===== config.mk =====
export PLATFORM = asap7
export DESIGN_NAME = seg7_to_bcd
export DESIGN_NICKNAME = d
export VERILOG_FILES = /design/src/rtl/seg7_pkg.sv /design/src/rtl/seg7_stable_filter.sv /design/src/rtl/seg7_to_bcd.sv
export SDC_FILE = /design/constraint.sdc
export NUM_CORES = 1
export LEC_CHECK = 0
export ABC_AREA = 1
export BUFFER_PORTS_ARGS = -buffer_cell BUFx4_ASAP7_75t_R
export CAP_MARGIN = 0
export CORE_MARGIN = 1
export CORE_UTILIZATION = 25
export CORNER = TC
export CTS_CLUSTER_DIAMETER = 8
export DETAILED_ROUTE_END_ITERATION = 16
export SYNTH_ARGS = -nofsm -noshare
export SYNTH_HDL_FRONTEND = slang
export SYNTH_SLANG_ARGS = --single-unit

===== constraint.sdc =====
# times in ps, capacitances in fF
create_clock -name clk -period 250 [get_ports clk]
set_clock_uncertainty 15 [all_clocks]
set_input_delay 50 -clock clk [delete_from_list [all_inputs] [get_ports clk]]
set_output_delay 50 -clock clk [all_outputs]
set_load 5 [all_outputs]

===== src/rtl/seg7_pkg.sv =====
// seg7_pkg: segment pattern constants, FSM state type and the shared
// seven-segment decode function for the seg7_to_bcd block.
// Optional feature macro: SEG7_TO_BCD_HEX_EN (adds A..F decoding).
package seg7_pkg;

    // Segment patterns, active-high, bit6=g ... bit0=a
    localparam logic [6:0] SEG_BLANK = 7'b0000000;
    localparam logic [6:0] SEG_0     = 7'b0111111;
    localparam logic [6:0] SEG_1     = 7'b0000110;
    localparam logic [6:0] SEG_2     = 7'b1011011;
    localparam logic [6:0] SEG_3     = 7'b1001111;
    localparam logic [6:0] SEG_4     = 7'b1100110;
    localparam logic [6:0] SEG_5     = 7'b1101101;
    localparam logic [6:0] SEG_6     = 7'b1111101;
    localparam logic [6:0] SEG_7     = 7'b0000111;
    localparam logic [6:0] SEG_8     = 7'b1111111;
    localparam logic [6:0] SEG_9     = 7'b1101111;
    localparam logic [6:0] SEG_A     = 7'b1110111;
    localparam logic [6:0] SEG_B     = 7'b1111100;
    localparam logic [6:0] SEG_C     = 7'b0111001;
    localparam logic [6:0] SEG_D     = 7'b1011110;
    localparam logic [6:0] SEG_E     = 7'b1111001;
    localparam logic [6:0] SEG_F     = 7'b1110001;

    // Output handshake states
    typedef enum logic [1:0] {
        TRACK = 2'd0,
        EMIT  = 2'd1,
        DONE  = 2'd2
    } state_t;

    typedef struct packed {
        logic [3:0] bcd;
        logic       error;
    } decode_t;

    // Map a segment pattern to its digit; unknown non-blank patterns give F/error.
    function automatic decode_t decode(input logic [6:0] pattern);
        decode_t result;
        result.bcd   = 4'hF;
        result.error = 1'b1;
        case (pattern)
            SEG_BLANK: begin result.bcd = 4'h0; result.error = 1'b0; end
            SEG_0:     begin result.bcd = 4'h0; result.error = 1'b0; end
            SEG_1:     begin result.bcd = 4'h1; result.error = 1'b0; end
            SEG_2:     begin result.bcd = 4'h2; result.error = 1'b0; end
            SEG_3:     begin result.bcd = 4'h3; result.error = 1'b0; end
            SEG_4:     begin result.bcd = 4'h4; result.error = 1'b0; end
            SEG_5:     begin result.bcd = 4'h5; result.error = 1'b0; end
            SEG_6:     begin result.bcd = 4'h6; result.error = 1'b0; end
            SEG_7:     begin result.bcd = 4'h7; result.error = 1'b0; end
            SEG_8:     begin result.bcd = 4'h8; result.error = 1'b0; end
            SEG_9:     begin result.bcd = 4'h9; result.error = 1'b0; end
`ifdef SEG7_TO_BCD_HEX_EN
            SEG_A:     begin result.bcd = 4'hA; result.error = 1'b0; end
            SEG_B:     begin result.bcd = 4'hB; result.error = 1'b0; end
            SEG_C:     begin result.bcd = 4'hC; result.error = 1'b0; end
            SEG_D:     begin result.bcd = 4'hD; result.error = 1'b0; end
            SEG_E:     begin result.bcd = 4'hE; result.error = 1'b0; end
            SEG_F:     begin result.bcd = 4'hF; result.error = 1'b0; end
`endif
            default:   begin result.bcd = 4'hF; result.error = 1'b1; end
        endcase
        return result;
    endfunction

endpackage


===== src/rtl/seg7_stable_filter.sv =====
// seg7_stable_filter: tracks the most recently sampled segment pattern and
// how many consecutive edges it has been seen, saturating at STABLE_CYCLES.
module seg7_stable_filter
    import seg7_pkg::*;
#(
    parameter int unsigned STABLE_CYCLES = 4
) (
    input  logic       clk,
    input  logic       reset,
    input  logic [6:0] leds,
    output logic [6:0] cur,
    output logic       stable
);

    localparam logic [7:0] STABLE_COUNT = 8'(STABLE_CYCLES);

    logic [6:0] r_cur;
    logic [7:0] r_cnt;

    // Restart the count on any change of pattern, otherwise count up to the threshold
    always_ff @(posedge clk or negedge reset) begin
        if (!reset) begin
            r_cur <= SEG_BLANK;
            r_cnt <= 8'd0;
        end else if (leds != r_cur) begin
            r_cur <= leds;
            r_cnt <= 8'd1;
        end else if (r_cnt != STABLE_COUNT) begin
            r_cnt <= r_cnt + 8'd1;
        end
    end

    assign cur    = r_cur;
    assign stable = (r_cnt == STABLE_COUNT);

endmodule


===== src/rtl/seg7_to_bcd.sv =====
// seg7_to_bcd: debounces a seven-segment pattern and emits each newly
// stable digit once over a valid/ready handshake. Blank frames re-arm
// emission so a repeated digit separated by a blank is reported again.
// Optional feature macro: SEG7_TO_BCD_HEX_EN (decode A..F as digits).
module seg7_to_bcd
    import seg7_pkg::*;
#(
    parameter int unsigned STABLE_CYCLES = 4
) (
    input  logic       clk,
    input  logic       reset,
    input  logic [6:0] leds,
    input  logic       ready,
    output logic       valid,
    output logic [3:0] bcd,
    output logic       error
);

    logic [6:0] w_cur;
    logic       w_stable;
    decode_t    w_decoded;

    state_t     r_state;
    logic [6:0] r_lastEmit;
    logic       r_valid;
    logic [3:0] r_bcd;
    logic       r_error;

    seg7_stable_filter #(
        .STABLE_CYCLES (STABLE_CYCLES)
    ) u_filter (
        .clk    (clk),
        .reset  (reset),
        .leds   (leds),
        .cur    (w_cur),
        .stable (w_stable)
    );

    assign w_decoded = decode(w_cur);

    // Handshake FSM: emit new stable patterns, hold until accepted, then wait for a change
    always_ff @(posedge clk or negedge reset) begin
        if (!reset) begin
            r_state    <= TRACK;
            r_lastEmit <= SEG_BLANK;
            r_valid    <= 1'b0;
            r_bcd      <= 4'h0;
            r_error    <= 1'b0;
        end else begin
            unique case (r_state)
                TRACK: begin
                    if (w_stable && (w_cur != SEG_BLANK) && (w_cur != r_lastEmit)) begin
                        r_state    <= EMIT;
                        r_valid    <= 1'b1;
                        r_bcd      <= w_decoded.bcd;
                        r_error    <= w_decoded.error;
                        r_lastEmit <= w_cur;
                    end else if (w_stable && (w_cur == SEG_BLANK)) begin
                        r_lastEmit <= SEG_BLANK;
                    end
                end
                EMIT: begin
                    if (ready) begin
                        r_state <= DONE;
                        r_valid <= 1'b0;
                    end
                end
                DONE: begin
                    if (w_cur != r_lastEmit) begin
                        r_state <= TRACK;
                    end
                end
                default: begin
                    r_state <= TRACK;
                    r_valid <= 1'b0;
                end
            endcase
        end
    end

    assign valid = r_valid;
    assign bcd   = r_bcd;
    assign error = r_error;

endmodule


# Word level (Yosys, flattened, before mapping)
# Cells that the tools add are included.
totals:
  reg_bits: 30
  inputBits: 10
  out_inout_bits: 6
  wordCells: 53
classes:
  add_sub_neg: 1
  eq_ne: 19
  mux: 12
  bitwise: 1
  reduce_logical: 13
op_table:
  columns: ["cell", "count"]
  rows:
  - ["$pmux 5 s10", 1]
  - ["$eq 7x7->1 const B", 7]
  - ["$mux 8", 2]
  - ["$eq 7x3->1 const B", 2]
  - ["$mux 7", 2]
  - ["$ne 7x7->1", 2]
  - ["$add 8x1->8 const B", 1]
  - ["$eq 8x3->1 const B", 1]
  - ["$ne 8x3->1 const B", 1]
  - ["$eq 7x6->1 const B", 1]
  - ["$logic_not 7->1", 1]
  - ["$reduce_bool 7->1", 1]
  - ["$mux 2", 3]
  - ["$ne 2x2->1 const B", 3]
  - ["$pmux 2 s3", 1]
  - ["$reduce_and 3->1", 2]
  - ["$reduce_and 2->1", 2]
  - ["$reduce_bool 2->1", 2]
  - ["$logic_and 1x1->1", 3]
  - ["$pmux 1 s3", 1]
  - ["$eq 2x1->1 const B", 1]
  - ["$eq 2x2->1 const B", 1]
  - ["$logic_not 2->1", 1]
  - ["$mux 1", 2]
  - ["2 further kinds", 2]

# Longest topological paths before layout
depth:
  word_depth: 5
  ltp_mapped: 11
  mapped_depth_nobuf: 10

# Modules after synthesis
# From an unflattened synthesis, not the netlist that was laid out.
unflattened:
  hier_cells: 195
  area_unflattened_um2: 27.921
modules_own_cells:
  columns: ["mod", "n_inst", "cells_each", "area_each_um2", "seq_area_each_um2"]
  rows:
  - ["seg7_to_bcd", 1, 118, 16.242, 5.686]
  - ["seg7_stable_filter", 1, 77, 11.679, 5.686]

# Worst setup path after synthesis
# Ideal clock, no wire load.
synth_path:
  path_kind: "register to register"
  startpoint: "register u_filter.r_cur[5], in the netlist u_filter.cur[5]"
  endpoint: "register r_lastEmit[0]"
  setup_ps: 28.5
  arrival_ps: 226.0
  required_time_ps: 206.5
  path_slack_ps: -19.5
  stages_incl_launch_ff: 11
  path_buffers: 1
  synth_period_minus_slack_ps: 269.5
  path_cell_list: "DFFASRHQNx1 > BUFx6f > NAND3x2 > INVx3 > NAND3x2 > INVx2 > NOR2x2 > NAND2x2 > INVx3 > NAND2x1 > OAI21x1"
synth_between:
  elab_chain_cells: 5
  word_cells_on_any_way: 9
  classes_between: "eq/ne (1); mux (1); reduce/logical (7)"
synth_rtl:
  columns: ["item", "line", "text"]
  rows:
  - ["start: declaration", "seg7_stable_filter.sv:17", "logic [6:0] r_cur;"]
  - ["start signal: assignment", "seg7_stable_filter.sv:26", "r_cur <= leds;"]
  - ["$reduce_bool 7->1", "seg7_to_bcd.sv:52", "if (w_stable && (w_cur != SEG_BLANK) && (w_cur != r_lastEmit)) begin"]
  - ["$logic_and 1x1->1 (2 in series)", "seg7_to_bcd.sv:52", null]
  - ["$reduce_bool 2->1 (no line)", null, null]
  - ["$reduce_and 2->1 (no line)", null, null]
  - ["end signal: assignment", "seg7_to_bcd.sv:57", "r_lastEmit <= w_cur;"]
  - ["end: declaration", "seg7_to_bcd.sv:24", "logic [6:0] r_lastEmit;"]
# Several ways; a longest one is shown, not always the timed one.
# A chain may end at the register's enable or synchronous reset.

# Worst setup path after layout
layout_path:
  startpoint: "register u_filter.r_cur[3], in the netlist u_filter.cur[3]"
  endpoint: "register r_lastEmit[2]"
# Same word-level chain as after synthesis.

==> results.ini <==
[layout]
fill_cells=539
n_antenna_cell=0
area_growth_pct=39.5
multi_input_area_um2=14.5
final_common_cell=BUFx3
nets=301
final_cell_mix=BUFx3 (42), DFFASRHQNx1 (30), TIEHIx1 (30)
seq_area_um2=11.4
design_area_um2=38.7
drive_above_1_share=0.449
fin_util=0.360

[place]
dpl.hpwl_um=345
place_area_um2=36.0
portBuffers=15
place_congestion=0.517

[grt]
grt_start_max_net_pins=31
grt_pass1_vias=1798
track_usage=0.0394
overflow=0
grt_pass1_wl_um=786

[die]
fp.coreArea_um2=107
placementRows=38
die_width_um=12.5
fp.dieH_um=12.5
dieArea_um2=157
ios=16
start_util=0.258

[critical_path]
cp-start-kind=flop
cp.arrival_ps=293
crit_chain=BUFx6f -> XOR2x2 -> NOR2x2 -> NAND3x2 -> NAND2x2 -> INVx4 -> NAND2x1 -> OAI21x1
end_kind=flop
criticalPathCategory=reg -> reg
cp_slowest_cell=DFFASRHQNx1
worst-path-buf-inv=2
startpoint=u_filter.cur[3]$_DFFE_PN0P_
max_stage_delay_ps=69
path_max_fanout=7
r2r-start=u_filter.cur[3]$_DFFE_PN0P_
crit_family=simple AND/OR/NAND/NOR gates
worstPathRequired_ps=267

[job]
max_cap_viol_count=0

[drt]
drtIter0Drc=14
via_per_inst=4.93
drcViolationCount=0
postRouteAntennaNets=0
routedLengthm2_um=194
dr_wl_m4_um=27
vias=1814
wl_m3_um=234
wl_um=464
drt_pass1_iterations=3
wl_per_cell_um=1.26

[logic_synthesis]
ys_warn_count=1
seq_area_frac_synth=0.410
async_flop_share=1.00
ys_types=30
netlist_area_um2=27.7
synthCells=192
synthFlopType=DFFASRHQNx1
ys_ff_latch=30
syn_area_per_cell_um2=0.144

[sta]
slew_viol_final=0
grt_setup_unrepaired=true
timing.final.crit_share=1.11
setup_ws_ps=-26.4
period_needed_ps=276
hold_viol=0
max_slew.worst_pin.slew_ps=81.7
hold_ws_ps=4.35
fmax_mhz=3620
slew_headroom=0.745
final-setup-viol-count=22
finalSetupTns_ps=-342

[clocking]
clk_path_buf_depth=2
clk_pin_slew_worst_paths_ps=31
numCtsBuffers=5
tritoncts=done
clock-sinks=30
clock_latency_ps=51
cts-root-buf=BUFx2
htree_num_levels=2

[power]
cellPowerDensity_nw_per_um2=6320
leakagePower_nw=33.2
vdd_drop_max_mv=2.24
finalPower_mw=0.245

[worst_hold_path]
hp-class=in -> async

[run_status]
violations=negative setup slack
status=finished with violations

kinds of logic after synthesis:
family | after synthesis | synth area share
DFF | 30 | 0.410
buffers and inverters | 37 | 0.0952
AOI/OAI and AO/OA | 21 | 0.0846
and+or+nand+nor | 89 | 0.326
other | 1 | 0.00158
xor gates and xnor gates | 14 | 0.0825
worst reg2reg max path, delay by kind of cell (launching register included):
family                    cells  stage delay, ps
and+or+nand+nor               4              76
DFF                           1              69
xor gates and xnor gates      1              38
buffers and inverters         2              49
AOI/OAI and AO/OA             1               9
state kept, by name, summed over array words and instances (netlist names):
name and cells:
u_filter.cur 7, r_lastEmit 7, error 1, valid 1
bcd 4, u_filter.r_cnt 8, r_state 2
cell type report:
type | instances | share of cell area
inverters | 23 | 0.0301
clock buffers | 8 | 0.0211
multi-input cells | 125 | 0.375
flip-flops and latches | 30 | 0.294
repair buffers | 76 | 0.188
well taps | 76 | 0.0573
tie cells | 30 | 0.0339
stage by stage:
stage,std cells,setup WS [ps]
CTS,368,-24.9
finish,368,-26.4
detailed placement,346,-31.5
global route,368,-34.5
global placement,346,-28.0
floorplan,221,-18.0
per-layer routing:
| layer | global-route usage | vias to the layer above | share of wire |
|---|---|---|---|
| M3 | 0.0804 | 48 | 0.50 |
| M1 | - | 750 | - |
| M5 | 0.00915 | 0 | 0.015 |
| M4 | 0.0154 | 9 | 0.058 |
| M7 | 0 | - | 0 |
| M2 | 0.0873 | 1007 | 0.42 |
| M6 | 0 | 0 | 0 |
Yosys cell counts (2+ instances only):
cell	count	share of area
OR3x1	9	0.028
NAND3x2	3	0.032
DFFASRHQNx1	30	0.41
NOR2x1	21	0.066
NAND3x1	3	0.017
XNOR2x2	7	0.040
BUFx2	7	0.018
AO21x1	3	0.0095
AND3x1	7	0.022
NAND2x1	26	0.082
XNOR2x1	3	0.019
AOI21x1	5	0.021
NOR3x1	2	0.012
XOR2x2	4	0.023
BUFx6f	6	0.032
AND2x2	10	0.032
OAI21x1	11	0.046
NOR2x2	3	0.016
INVx2	3	0.0063
INVx3	3	0.0079
INVx1	17	0.027
worst paths after layout:
| path | end | cells after the start | slack [ps] |
|---|---|---|---|
| setup / recovery | r_lastEmit[2]$_DFFE_PN0P_ | 8 | -26 |
| hold / removal | u_filter.cur[4]$_DFFE_PN0P_ | 2 | 4 |
| setup reg to reg | r_lastEmit[2]$_DFFE_PN0P_ | 8 | -26 |
| hold reg to reg | bcd[3]$_DFFE_PN0P_ | 2 | 53 |
| max in group asynchronous | r_state[1]$_DFFE_PN0P_ | 2 | 183 |
| min in group clk | u_filter.cur[3]$_DFFE_PN0P_ | 2 | 5 |
what timing repair did:
| action | CTS | global route |
|---|---|---|
| hold buffers | 9 | 0 |
| setup buffers | 4 | 0 |
| pin swaps | 18 | 11 |
| gates cloned | 1 | 0 |
| setup endpoints to repair | 22 | 23 |
| resized for setup | 10 | 4 |
| hold endpoints to repair | 38 | 0 |
power by group:
part / internal (mW) / switching (mW)
Sequential: 0.0870 / 0.00106
Clock: 0.0542 / 0.0503
Combinational: 0.0255 / 0.0266
(Power assumes the default switching activity.)
